<file path="src/rtl/forwarding_ctrl.sv">
// LC-3b EX-stage operand forwarding and load-use hazard control.
// Optional performance counters are built only when FWD_PERF_CNT_EN is defined.

package lc3b_types;
    typedef logic [15:0] lc3b_word;
    typedef logic [2:0]  lc3b_reg;
    typedef enum logic [3:0] {
        op_br   = 4'd0,
        op_add  = 4'd1,
        op_ldb  = 4'd2,
        op_stb  = 4'd3,
        op_jsr  = 4'd4,
        op_and  = 4'd5,
        op_ldr  = 4'd6,
        op_str  = 4'd7,
        op_rti  = 4'd8,
        op_not  = 4'd9,
        op_ldi  = 4'd10,
        op_sti  = 4'd11,
        op_jmp  = 4'd12,
        op_shf  = 4'd13,
        op_lea  = 4'd14,
        op_trap = 4'd15
    } lc3b_opcode;
endpackage

module forwarding_ctrl
    import lc3b_types::*;
#(
    parameter int CNT_W = 16
) (
    input  logic             clk,
    input  logic             reset,
    input  logic             ext_stall,
    input  logic             ex_valid,
    input  lc3b_reg          ex_sr1,
    input  lc3b_reg          ex_sr2,
    input  logic             ex_sr1_used,
    input  logic             ex_sr2_used,
    input  logic             mem_valid,
    input  logic             mem_regwrite,
    input  lc3b_opcode       mem_opcode,
    input  lc3b_reg          mem_dest,
    input  logic             mem_done,
    input  logic             wb_valid,
    input  logic             wb_regwrite,
    input  lc3b_reg          wb_dest,
    input  lc3b_word         wb_data,
    output logic [1:0]       fwd_a_sel,
    output logic [1:0]       fwd_b_sel,
    output lc3b_word         hold_data,
    output logic             stall_front,
    output logic             bubble_mem,
    output logic [CNT_W-1:0] stall_cycles,
    output logic [CNT_W-1:0] lu_events
);

    typedef enum logic {ST_RUN, ST_WAIT_LOAD} state_t;

    state_t   state_q, state_d;
    logic     hold_valid_q, hold_valid_d;
    lc3b_reg  hold_dest_q, hold_dest_d;
    lc3b_word hold_data_q, hold_data_d;

    logic [1:0] sel_a, sel_b;
    logic       load_class;
    logic       lu_hazard;
    logic       stall_raw;

    // MEM is the youngest producer, so it outranks WB, which outranks the retire buffer.
    function automatic logic [1:0] src_sel(
        input logic    used,
        input lc3b_reg sr,
        input logic    mem_en,
        input lc3b_reg mdest,
        input logic    wb_en,
        input lc3b_reg wdest,
        input logic    hold_en,
        input lc3b_reg hdest
    );
        logic [1:0] sel;
        sel = 2'b00;
        if (used) begin
            if (mem_en && (mdest == sr))        sel = 2'b01;
            else if (wb_en && (wdest == sr))    sel = 2'b10;
            else if (hold_en && (hdest == sr))  sel = 2'b11;
        end
        return sel;
    endfunction

    always_comb begin
        sel_a = src_sel(ex_sr1_used, ex_sr1,
                        ex_valid & mem_valid & mem_regwrite, mem_dest,
                        wb_valid & wb_regwrite, wb_dest,
                        hold_valid_q, hold_dest_q);
        sel_b = src_sel(ex_sr2_used, ex_sr2,
                        ex_valid & mem_valid & mem_regwrite, mem_dest,
                        wb_valid & wb_regwrite, wb_dest,
                        hold_valid_q, hold_dest_q);
        // TRAP's MEM-stage forward value is the vector fetch, not R7, so it waits like a load.
        load_class = (mem_opcode inside {op_ldb, op_ldi, op_ldr, op_trap});
        lu_hazard  = load_class & ((sel_a == 2'b01) | (sel_b == 2'b01));
    end

    always_comb begin
        state_d   = state_q;
        stall_raw = 1'b0;
        case (state_q)
            ST_RUN: begin
                stall_raw = lu_hazard;
                if (lu_hazard && !mem_done && !ext_stall) state_d = ST_WAIT_LOAD;
            end
            ST_WAIT_LOAD: begin
                stall_raw = 1'b1;
                if (mem_done && !ext_stall) state_d = ST_RUN;
            end
            default: state_d = ST_RUN;
        endcase
    end

    // Retire buffer bridges the cycle where WB writes the regfile and EX would read it stale.
    always_comb begin
        hold_valid_d = hold_valid_q;
        hold_dest_d  = hold_dest_q;
        hold_data_d  = hold_data_q;
        if (!ext_stall && wb_valid && wb_regwrite) begin
            hold_valid_d = 1'b1;
            hold_dest_d  = wb_dest;
            hold_data_d  = wb_data;
        end else if (!ext_stall && !stall_raw) begin
            hold_valid_d = 1'b0;
        end
    end

    always_ff @(posedge clk) begin
        if (reset) begin
            state_q      <= ST_RUN;
            hold_valid_q <= 1'b0;
            hold_dest_q  <= '0;
            hold_data_q  <= '0;
        end else begin
            state_q      <= state_d;
            hold_valid_q <= hold_valid_d;
            hold_dest_q  <= hold_dest_d;
            hold_data_q  <= hold_data_d;
        end
    end

`ifdef FWD_PERF_CNT_EN
    logic [CNT_W-1:0] stall_cnt_q, stall_cnt_d;
    logic [CNT_W-1:0] lu_cnt_q, lu_cnt_d;

    // Saturating counters: stop at all-ones rather than wrapping.
    always_comb begin
        stall_cnt_d = stall_cnt_q;
        lu_cnt_d    = lu_cnt_q;
        if (stall_raw && !ext_stall && (stall_cnt_q != '1))
            stall_cnt_d = stall_cnt_q + CNT_W'(1);
        if ((state_q == ST_RUN) && lu_hazard && !ext_stall && (lu_cnt_q != '1))
            lu_cnt_d = lu_cnt_q + CNT_W'(1);
    end

    always_ff @(posedge clk) begin
        if (reset) begin
            stall_cnt_q <= '0;
            lu_cnt_q    <= '0;
        end else begin
            stall_cnt_q <= stall_cnt_d;
            lu_cnt_q    <= lu_cnt_d;
        end
    end

    assign stall_cycles = reset ? '0 : stall_cnt_q;
    assign lu_events    = reset ? '0 : lu_cnt_q;
`else
    assign stall_cycles = '0;
    assign lu_events    = '0;
`endif

    assign fwd_a_sel   = reset ? 2'b00 : sel_a;
    assign fwd_b_sel   = reset ? 2'b00 : sel_b;
    assign stall_front = reset ? 1'b0  : stall_raw;
    assign bubble_mem  = reset ? 1'b0  : stall_raw;
    assign hold_data   = reset ? '0    : hold_data_q;

endmodule

</file>
<file path="config.mk">
export PLATFORM = ihp-sg13g2
export DESIGN_NAME = forwarding_ctrl
export DESIGN_NICKNAME = d
export VERILOG_FILES = /design/src/rtl/forwarding_ctrl.sv
export SDC_FILE = /design/constraint.sdc
export NUM_CORES = 1
export LEC_CHECK = 0
export BUFFER_PORTS_ARGS = -buffer_cell sg13g2_buf_2
export CAP_MARGIN = 20
export CORE_MARGIN = 17
export CORE_UTILIZATION = 35
export DETAILED_ROUTE_END_ITERATION = 8
export PLACE_DENSITY = 0.65
export SETUP_SLACK_MARGIN = 0.2
export SLEW_MARGIN = 20
export SYNTH_ARGS = -nofsm -noshare
export SYNTH_HDL_FRONTEND = slang
export SYNTH_SLANG_ARGS = --single-unit
</file>
<file path="constraint.sdc">
create_clock -name clk -period 1 [get_ports clk]
set_input_delay 0 -clock clk [delete_from_list [all_inputs] [get_ports clk]]
set_output_delay 0 -clock clk [all_outputs]
set_load 0.02 [all_outputs]
</file>
==> reports/metrics.cfg, run 1 <==
[grt]
grt_pass1_vias = 1490
use_metal3 = 0.0813
grt_max_degree = 9
use_metal4 = 0
busiest_layer = Metal2
antenna_found_initial = 0
use_metal2 = 0.160
overflow = 0
grt_usage = 0.0578
grt_pass1_wl_um = 9240

[synth]
synthFlopType = dfrbpq_1
postSynthAreaPerCell_um2 = 13.5
yosys_warnings = 1
synthCells = 190
synth-seq-area-share = 0.402
synth.area.top_cells = dfrbpq_1, buf_1, nand2_1, a21oi_1, xor2_1
yosys.area.top_type = dfrbpq_1
syn_area_um2 = 2560
synth.top_cell.area_share = 0.402
ys_ff_latch = 21
synth.distinct_cells = 22

[placement]
gp_congestion = 0.486
placed_cells = 280
place_hpwl_um = 5060
place_ws_ns = 0.0605
io_buffers = 64
postPlaceCellArea_um2 = 3370

[routing]
vias_per_cell = 4.37
wl_per_cell_um = 19.8
wl_metal2_um = 3810
drt_iter0_markers = 54
ant_nets = 0
wl_metal4_um = 76
metal3WireLength_um = 2240
vias = 1354
first_pass_iters = 4
finalWirelength_um = 6130
drc_errors = 0

[timing]
skew_ns = 0.0000194
holdWs_ns = 0.0243
finalCriticalPeriod_ns = 1.00
post-route-worst-setup-slack_ns = -0.00430
slew_violations = 0
period_share = 1.00
drv_fanout = 0
clock.fmax_ghz = 0.996
final-hold-violation-count = 0
slew_headroom = 0.898
rsz0062_at_grt = yes
setup_viol = 1
worst_pin_slew_ns = 0.256
fin_setup_tns_ns = -0.00430

[power]
p_int_mw = 1.52
pwr-share-clk = 0.201
comb_power_share = 0.175
swShare = 0.193
p_leak_nw = 217
switchingPower_uw = 363
pwr-share-seq = 0.624
power_density_nw_per_um2 = 476
p_total_mw = 1.88
peakVddDrop_v = 0.00797

[run_status]
violations = setup timing
status = complete, but fails checks

[floorplanning]
die_w_um = 119
io_pins = 97
nWellTaps = 0
dieArea_um2 = 14300
rows = 22
start_util = 0.362
die_h_um = 119
coreArea_um2 = 7070

[final_layout]
layout_common_cells = buf_2, nand2_1, tielo
layout-drive-gt1-share = 0.284
final_cell_area_um2 = 3950
final_common_cell = buf_2
n_antenna_cell = 0
nNetsFinal = 352
syn_to_final_growth_pct = 54.6
final_core_util = 0.559
finalNonFillerCells = 310

[cts]
clock-root-buffer = buf_4
cts.clk_slew.worst_paths_ns = 0.04
cts_buffer_depth = 2
cts_sinks = 21
htree_levels = 2
cts_inserted_buffers = 5
cts_tree = done
insertion_delay_ns = 0.19

[critical_path]
worst_setup_path_start_kind = flop
worstSetupPathType = flop to output port
cp_max_fo = 3
worst_setup_path_end_kind = output port
worstPathArrival_ns = 1.00
worstRegToRegCells = 2
required_ns = 1.00

[worst_hold_path]
whs_path_depth = 3
worstHoldPathType = input pin to flop

[run]
max_cap_violations = 0

-- per-layer routing --
metal	vias up	share of wire
Metal1	783	-
Metal2	560	0.62
Metal3	11	0.37
Metal4	0	0.012
Metal5	-	0
-- power groups by stage --
stage | registers [mW] | logic, mW | clock network, mW
finish | 1.17 | 0.329 | 0.379
global route | 1.17 | 0.360 | 0.436
CTS | 1.17 | 0.321 | 0.399
detailed placement | 1.19 | 0.262 | 0
global placement | 1.19 | 0.259 | 0
floorplan | 1.18 | 0.181 | 0
-- cells in the mapped netlist (2+ instances only) --
cell type  instances
a21oi_1           22
nand2_1           39
xnor2_1            6
nor4_2             2
nand2b_1           2
nor4_1             4
buf_2              2
xor2_1            13
buf_1             40
nand4_1            4
inv_1              4
dfrbpq_1          21
nor3_1             3
and2_1             2
nor2b_1           19
-- kinds of logic after synthesis --
| group | share of synthesized area |
|---|---|
| xor+xnor | 0.108 |
| compound gates | 0.0873 |
| flops | 0.402 |
| buf+inv | 0.129 |
| simple gates | 0.268 |
| other cells | 0.00568 |
-- final cells by class --
cell class                      instances  area [um^2]
Clock buffer                            5         72.6
Clock inverter                          3         16.3
Fill cell                             420         3110
Inverter                                4         21.8
Multi-Input combinational cell        121         1250
Sequential cell                        21         1030
Tie cell                               53          385
Timing Repair Buffer                  103         1170
-- sequential cells by signal, summed over array words and instances, names as in the netlist --
| signal | cells |
|---|---|
| state_q | 1 |
| hold_valid_q | 1 |
| hold_data_q | 16 |
| hold_dest_q | 3 |
-- worst max-delay path, cell delays in order (launching register included) --
cell and delay (ns):
dfrbpq_2 0.20, xor2_1 0.11, nor4_2 0.19, nor2b_1 0.08, nor4_2 0.10, buf_2 0.13
-- what timing repair did --
| item | CTS | global route |
|---|---|---|
| hold buffers | 18 | 1 |
| gates resized for setup | 12 | 6 |
| pin swaps | 11 | 3 |
| setup buffers | 1 | 2 |
| hold endpoints to repair | 18 | 1 |
| endpoints found under the setup margin | 6 | 8 |
-- path summary, 6_finish.rpt --
check	from	end	slack [ns]
min reg2reg	hold_data_q[1]	hold_data_q[1]	0.30
min	wb_dest[0]	hold_dest_q[0]	0.02
max	hold_dest_q[2]	fwd_b_sel[1]	-0.004
max reg2reg	hold_valid_q	hold_valid_q	0.46
Power figures use the tool's default switching activity.
==> run 2: changes to the inputs <==
Settings changed: ABC_AREA from default to 1, PLACE_DENSITY 0.65 to default.
==> reports/metrics.cfg, run 2 <==
[critical_path]
critical_path.top_delay_family = simple AND/OR/NAND/NOR gates
worst_setup_path_end_kind = output port
worst_setup_path_start_kind = flop
worstRegToRegCells = 3  ; +1
cp.buffers_inverters = 2  ; +1
cpPeakStageDelay_ns = 0.21  ; about the same
worst-path-stages = 7  ; +2
worstPathArrival_ns = 0.98  ; -0.02 ns
cp_max_fo = 3  ; unchanged
crit_path_top_delay_cell = dfrbpq_2
path_cells = inv_4 -> a22oi_1 -> o21ai_1 -> nor4_2 -> nor2_1 -> nor3_1 -> buf_2
required_ns = 1.00  ; about the same
worstSetupPathType = flop to output port

[routing]
wl_metal4_um = 85  ; +12%
drt_iter0_markers = 37  ; -31%
first_pass_iters = 4  ; unchanged
wl_metal2_um = 3370  ; -12%
ant_nets = 0  ; unchanged
vias = 1319  ; -2.6%
wl_per_cell_um = 19.3  ; -2.6%
highest_layer = Metal4
metal3WireLength_um = 2440  ; +8.8%
finalWirelength_um = 5900  ; -3.8%
vias_per_cell = 4.31  ; -1.3%
drc_errors = 0  ; unchanged

[cts]
cts_sinks = 21  ; unchanged
cts_inserted_buffers = 5  ; unchanged
cts_buffer_depth = 2  ; unchanged
htree_levels = 2  ; unchanged
cts.clk_slew.worst_paths_ns = 0.04  ; about the same
clock-root-buffer = buf_4
cts_tree = done
insertion_delay_ns = 0.19  ; about the same

[final_layout]
final_core_util = 0.485  ; -0.0746
syn_to_final_growth_pct = 32.5
reg.largest.list = hold_data_q: 16 flops, hold_dest_q: 3 flops
layout_common_cells = buf_2, tielo, inv_1
finalNonFillerCells = 306  ; -1.3%
layout-drive-gt1-share = 0.265  ; -0.0192
largest_register = hold_data_q
num-fill-cells = 476  ; +13%
nNetsFinal = 348  ; -1.1%
largest_register_ffs = 16  ; unchanged
n_antenna_cell = 0  ; unchanged
final_common_cell = buf_2

[placement]
place_hpwl_um = 5050  ; -0.21%
placed_cells = 296  ; +5.7%
io_buffers = 64  ; unchanged
gp_congestion = 0.530  ; +9.0%
place_ws_ns = 0.160  ; +0.0993 ns

[timing]
slew_violations = 0  ; unchanged
finalCriticalPeriod_ns = 0.981  ; -0.0229 ns
setup_viol = 0  ; -1
holdWs_ns = 0.0128  ; -0.0115 ns
post-route-worst-setup-slack_ns = 0.0186  ; +0.0229 ns
final-hold-violation-count = 0  ; unchanged
rsz0062_at_grt = yes
skew_ns = 0.00102  ; +0.00100 ns
clock.fmax_ghz = 1.02  ; +2.3%
drv_fanout = 0  ; unchanged
slew_headroom = 0.929  ; +0.0312
period_share = 0.981  ; -0.0229
worst_pin_slew_ns = 0.178  ; -0.0782 ns

[grt]
overflow = 0  ; unchanged
grt_pass1_wl_um = 8770  ; -5.1%
grt_usage = 0.0544  ; -0.00340
antenna_found_initial = 0  ; unchanged
grt_max_degree = 9  ; unchanged
grt_pass1_vias = 1425  ; -4.4%

[synth]
synth_compound_area_frac = 0.189  ; +0.102
synth.distinct_cells = 23  ; +4.5%
synth_comb_area_leader = buffers and inverters
yosys.area.top_type = dfrbpq_1
synthTopCellsByCount = buf_1, inv_1, nor2_1, o21ai_1, a21oi_1
synth-seq-area-share = 0.393  ; -0.00892
synth_xor_area_frac = 0.0555  ; -0.0524
synth-simple-area-share = 0.162  ; -0.105
synth.most_common_cell = buf_1
postSynthAreaPerCell_um2 = 12.5  ; -7.5%
ys_ff_latch = 21  ; unchanged
yosys_warnings = 1  ; unchanged
syn_area_um2 = 2610  ; +2.3%
synth.top_cell.area_share = 0.393  ; -0.00892
synth_mux_area_frac = 0  ; unchanged
synthCells = 210  ; +11%
synth.area.top_cells = dfrbpq_1, buf_1, o21ai_1, a21oi_1, nor2_1
synthFlopType = dfrbpq_1

[floorplanning]
die_w_um = 120  ; +0.81%
rows = 22  ; unchanged
die_h_um = 120  ; +0.81%
dieArea_um2 = 14500  ; +1.6%
io_pins = 97  ; unchanged
start_util = 0.366  ; +0.00408
coreArea_um2 = 7150  ; +1.1%
nWellTaps = 0  ; unchanged

[worst_hold_path]
worstHoldPathType = input pin to flop
whs_path_depth = 3  ; unchanged

[run_status]
status = finished clean

[power]
peakVddDrop_v = 0.00608  ; -24%
power_density_nw_per_um2 = 538  ; +13%
p_leak_nw = 237  ; +9.2%

[run]
max_cap_violations = 0  ; unchanged

-- run 2: worst reg2reg max path, delay by kind of cell, from the launching register on --
kind,cells,stage delay (ns)
DFF,1,0.20
AOI/OAI and AO/OA,1,0.08
and+or+nand+nor,1,0.09
buffers and inverters,1,0.04
-- run 2: power by group --
| group | total [mW] | switching, mW | internal [mW] |
|---|---|---|---|
| sequential | 1.19 | 0.00901 | 1.18 |
| combinational | 0.288 | 0.183 | 0.105 |
| clock | 0.385 | 0.191 | 0.193 |
-- run 2: layer usage --
metal / vias up / GRT usage
Metal2: 520 / 0.137
Metal3: 8 / 0.0865
Metal1: 791 / -
Metal5: - / 0
Metal4: 0 / 0
-- run 2: what timing repair did --
| item | CTS | global route |
|---|---|---|
| endpoints found under the hold margin | 0 | 1 |
| pin swaps | 0 | 1 |
| hold buffers | 0 | 1 |
| setup endpoints to repair | 4 | 4 |
| gates resized for setup | 6 | 1 |
| setup buffers | 1 | 0 |
-- run 2: path summary, 6_finish.rpt --
kind	startpoint	endpoint	slack [ns]
worst max-delay path	hold_dest_q[1]	fwd_b_sel[1]	0.02
worst min-delay path	wb_data[5]	hold_data_q[5]	0.01
worst max register to register	state_q	state_q	0.48
worst min register to register	hold_data_q[0]	hold_data_q[0]	0.29
-- run 2: final cells by class --
class	instances	area (um^2)	area share
repair buffers	79	702	0.203
clock inverters	3	16.3	0.00471
multi-input cells	116	1090	0.315
inverters	29	165	0.0477
tie cells	53	385	0.111
clock buffers	5	72.6	0.0210
flip-flops and latches	21	1030	0.298
-- run 2: kinds of logic after synthesis --
| group | count (synthesis) |
|---|---|
| AOI/OAI and AO/OA | 53 |
| xor gates and xnor gates | 10 |
| buffers and inverters | 71 |
| DFF | 21 |
| other | 2 |
| and+or+nand+nor | 53 |
-- run 2: stage by stage --
step,cell area [um^2],TNS (ns),power [mW]
CTS,3440,0,1.88
finish,3460,0,1.87
global placement,3320,0,1.48
global route,3460,-0.175,1.96
floorplan,2980,0,1.40
detailed placement,3320,0,1.48
==> run 3: changes to the inputs <==
Settings changed: CORE_ASPECT_RATIO from default to 0.7.
==> reports/metrics.cfg, run 3 (synthesis gave the netlist of run 2 again) <==
[routing]
ant_nets = 0  ; unchanged
drc_errors = 0  ; unchanged
drt_iter0_markers = 42  ; +14%
vias_per_cell = 4.52  ; +4.9%
first_pass_iters = 4  ; unchanged
wl_per_cell_um = 20.7  ; +7.5%
vias = 1393  ; +5.6%
finalWirelength_um = 6380  ; +8.2%

[timing]
worst_pin_slew_ns = 0.186  ; +0.00774 ns
slew_headroom = 0.926  ; -0.00309
post-route-worst-setup-slack_ns = -0.0546  ; -0.0732 ns
skew_ns = 0.000111  ; -0.000911 ns
slew_violations = 0  ; unchanged
drv_fanout = 0  ; unchanged
period_share = 1.05  ; +0.0732
setup_viol = 4  ; +4
clock.fmax_ghz = 0.948  ; -6.9%
finalCriticalPeriod_ns = 1.05  ; +0.0732 ns
final-hold-violation-count = 0  ; unchanged
rsz0062_at_grt = yes

[critical_path]
worstRegToRegCells = 3  ; unchanged
cp_max_fo = 3  ; unchanged
worst_setup_path_start_kind = flop
worstPathArrival_ns = 1.05  ; +0.07 ns
ff2ff_setup_slack_ns = 0.42  ; -0.06 ns
timing.rr.start = state_q
rr_endpoint = state_q
crit_start = hold_dest_q[1]
worstSetupPathType = flop to output port
worst_setup_path_end_kind = output port
required_ns = 1.00  ; about the same

[cts]
cts_sinks = 21  ; unchanged
clock-root-buffer = buf_4
cts_inserted_buffers = 5  ; unchanged
htree_levels = 2  ; unchanged
cts.clk_slew.worst_paths_ns = 0.04  ; about the same
cts_buffer_depth = 2  ; unchanged
insertion_delay_ns = 0.19  ; about the same
cts_tree = done

[final_layout]
nNetsFinal = 350  ; +0.57%
final_core_util = 0.512  ; +0.0274
final_common_cell = buf_2
multi_input_area_um2 = 1120  ; +2.5%
register_area_um2 = 1030  ; unchanged
num-fill-cells = 452  ; -5.0%
largest_register_ffs = 16  ; unchanged
reg.largest.list = hold_data_q: 16 flops, hold_dest_q: 3 flops
layout-drive-gt1-share = 0.279  ; +0.0145
syn_to_final_growth_pct = 36.9
n_antenna_cell = 0  ; unchanged
layout_common_cells = buf_2, tielo, inv_1
finalNonFillerCells = 308  ; +0.65%
largest_register = hold_data_q

[grt]
grt_max_degree = 9  ; unchanged
grt_pass1_wl_um = 9470  ; +8.0%
use_metal2 = 0.142  ; +0.00472
busiest_layer = Metal2
antenna_found_initial = 0  ; unchanged
use_metal4 = 0  ; unchanged
grt_pass1_vias = 1501  ; +5.3%
grt_usage = 0.0596  ; +0.00516
overflow = 0  ; unchanged
use_metal3 = 0.102  ; +0.0159

[placement]
placed_cells = 296  ; unchanged
place_ws_ns = 0.143  ; -0.0167 ns
place_hpwl_um = 5280  ; +4.5%
io_buffers = 64  ; unchanged
gp_congestion = 0.549  ; +3.7%

[worst_hold_path]
whs_path_depth = 3  ; unchanged
hold_end = hold_data_q[8]
hp-start = wb_data[8]
worstHoldPathType = input pin to flop

[power]
power_density_nw_per_um2 = 528  ; -2.0%
peakVddDrop_v = 0.00640  ; +5.3%
p_leak_nw = 224  ; -5.2%

[floorplanning]
nWellTaps = 0  ; unchanged
start_util = 0.374  ; +0.00817
die_h_um = 106  ; -12%
io_pins = 97  ; unchanged
dieArea_um2 = 14600  ; +0.64%
coreArea_um2 = 6990  ; -2.2%
die_w_um = 137  ; +14%
rows = 18  ; -18%

[run_status]
violations = setup timing
status = complete, but fails checks

[run]
max_cap_violations = 0  ; unchanged

run 3: cell types whose count changed in the layout (fill, tap and decap cells not counted), sizes merged:
cell	delta
buf	+2
run 3: how the worst max path moves through the flow:
stage	endpoint	slack [ns]	cells past startpoint
after floorplan	fwd_b_sel[1]	0.21	6
after global placement	state_q	0.14	8
after detailed placement	state_q	0.14	8
after CTS	fwd_b_sel[1]	0.008	7
after global routing	fwd_b_sel[0]	-0.13	7
final	fwd_b_sel[0]	-0.05	7
run 3: through the flow:
stage	TNS [ns]	hold WS [ns]	area [um^2]	power [mW]
2_1_floorplan	0	0.102	2980	1.40
3_3_place_gp	0	0.207	3310	1.48
3_5_place_dp	0	0.210	3310	1.48
4_1_cts	0	0.000850	3440	1.88
5_1_grt	-0.436	0.00135	3580	1.97
6_report	-0.108	0.0113	3580	1.89
run 3: routing by layer:
| layer | vias up | part of all wire | routed length [um] |
|---|---|---|---|
| Metal4 | 0 | 0.0099 | 63 |
| Metal2 | 587 | 0.55 | 3480 |
| Metal1 | 792 | - | - |
| Metal3 | 14 | 0.44 | 2830 |
| Metal5 | - | 0 | 0 |
run 3: area by class of cell:
type | instances | area share
clock buffers | 5 | 0.0203
clock inverters | 3 | 0.00456
repair buffers | 81 | 0.222
inverters | 29 | 0.0451
tie cells | 53 | 0.107
flip-flops and latches | 21 | 0.288
multi-input cells | 116 | 0.312
run 3: what timing repair did:
item,CTS,global route
resized for setup,6,11
hold buffers,0,1
setup endpoints to repair,4,6
pin swaps,1,6
cloned,0,0
hold endpoints to repair,0,1
setup buffers,1,2
run 3: power breakdown:
group | internal (mW) | switching (mW) | total (mW)
clock | 0.193 | 0.195 | 0.388
combinational | 0.116 | 0.192 | 0.308
sequential | 1.18 | 0.00947 | 1.19
total | 1.49 | 0.397 | 1.89
run 3: critical path, stage by stage, from the launching register on:
cell and delay (ns):
dfrbpq_2 0.20, inv_2 0.04, a22oi_1 0.08, o21ai_1 0.09, nor4_2 0.19, nand2b_1 0.09
a21oi_1 0.07, buf_2 0.11
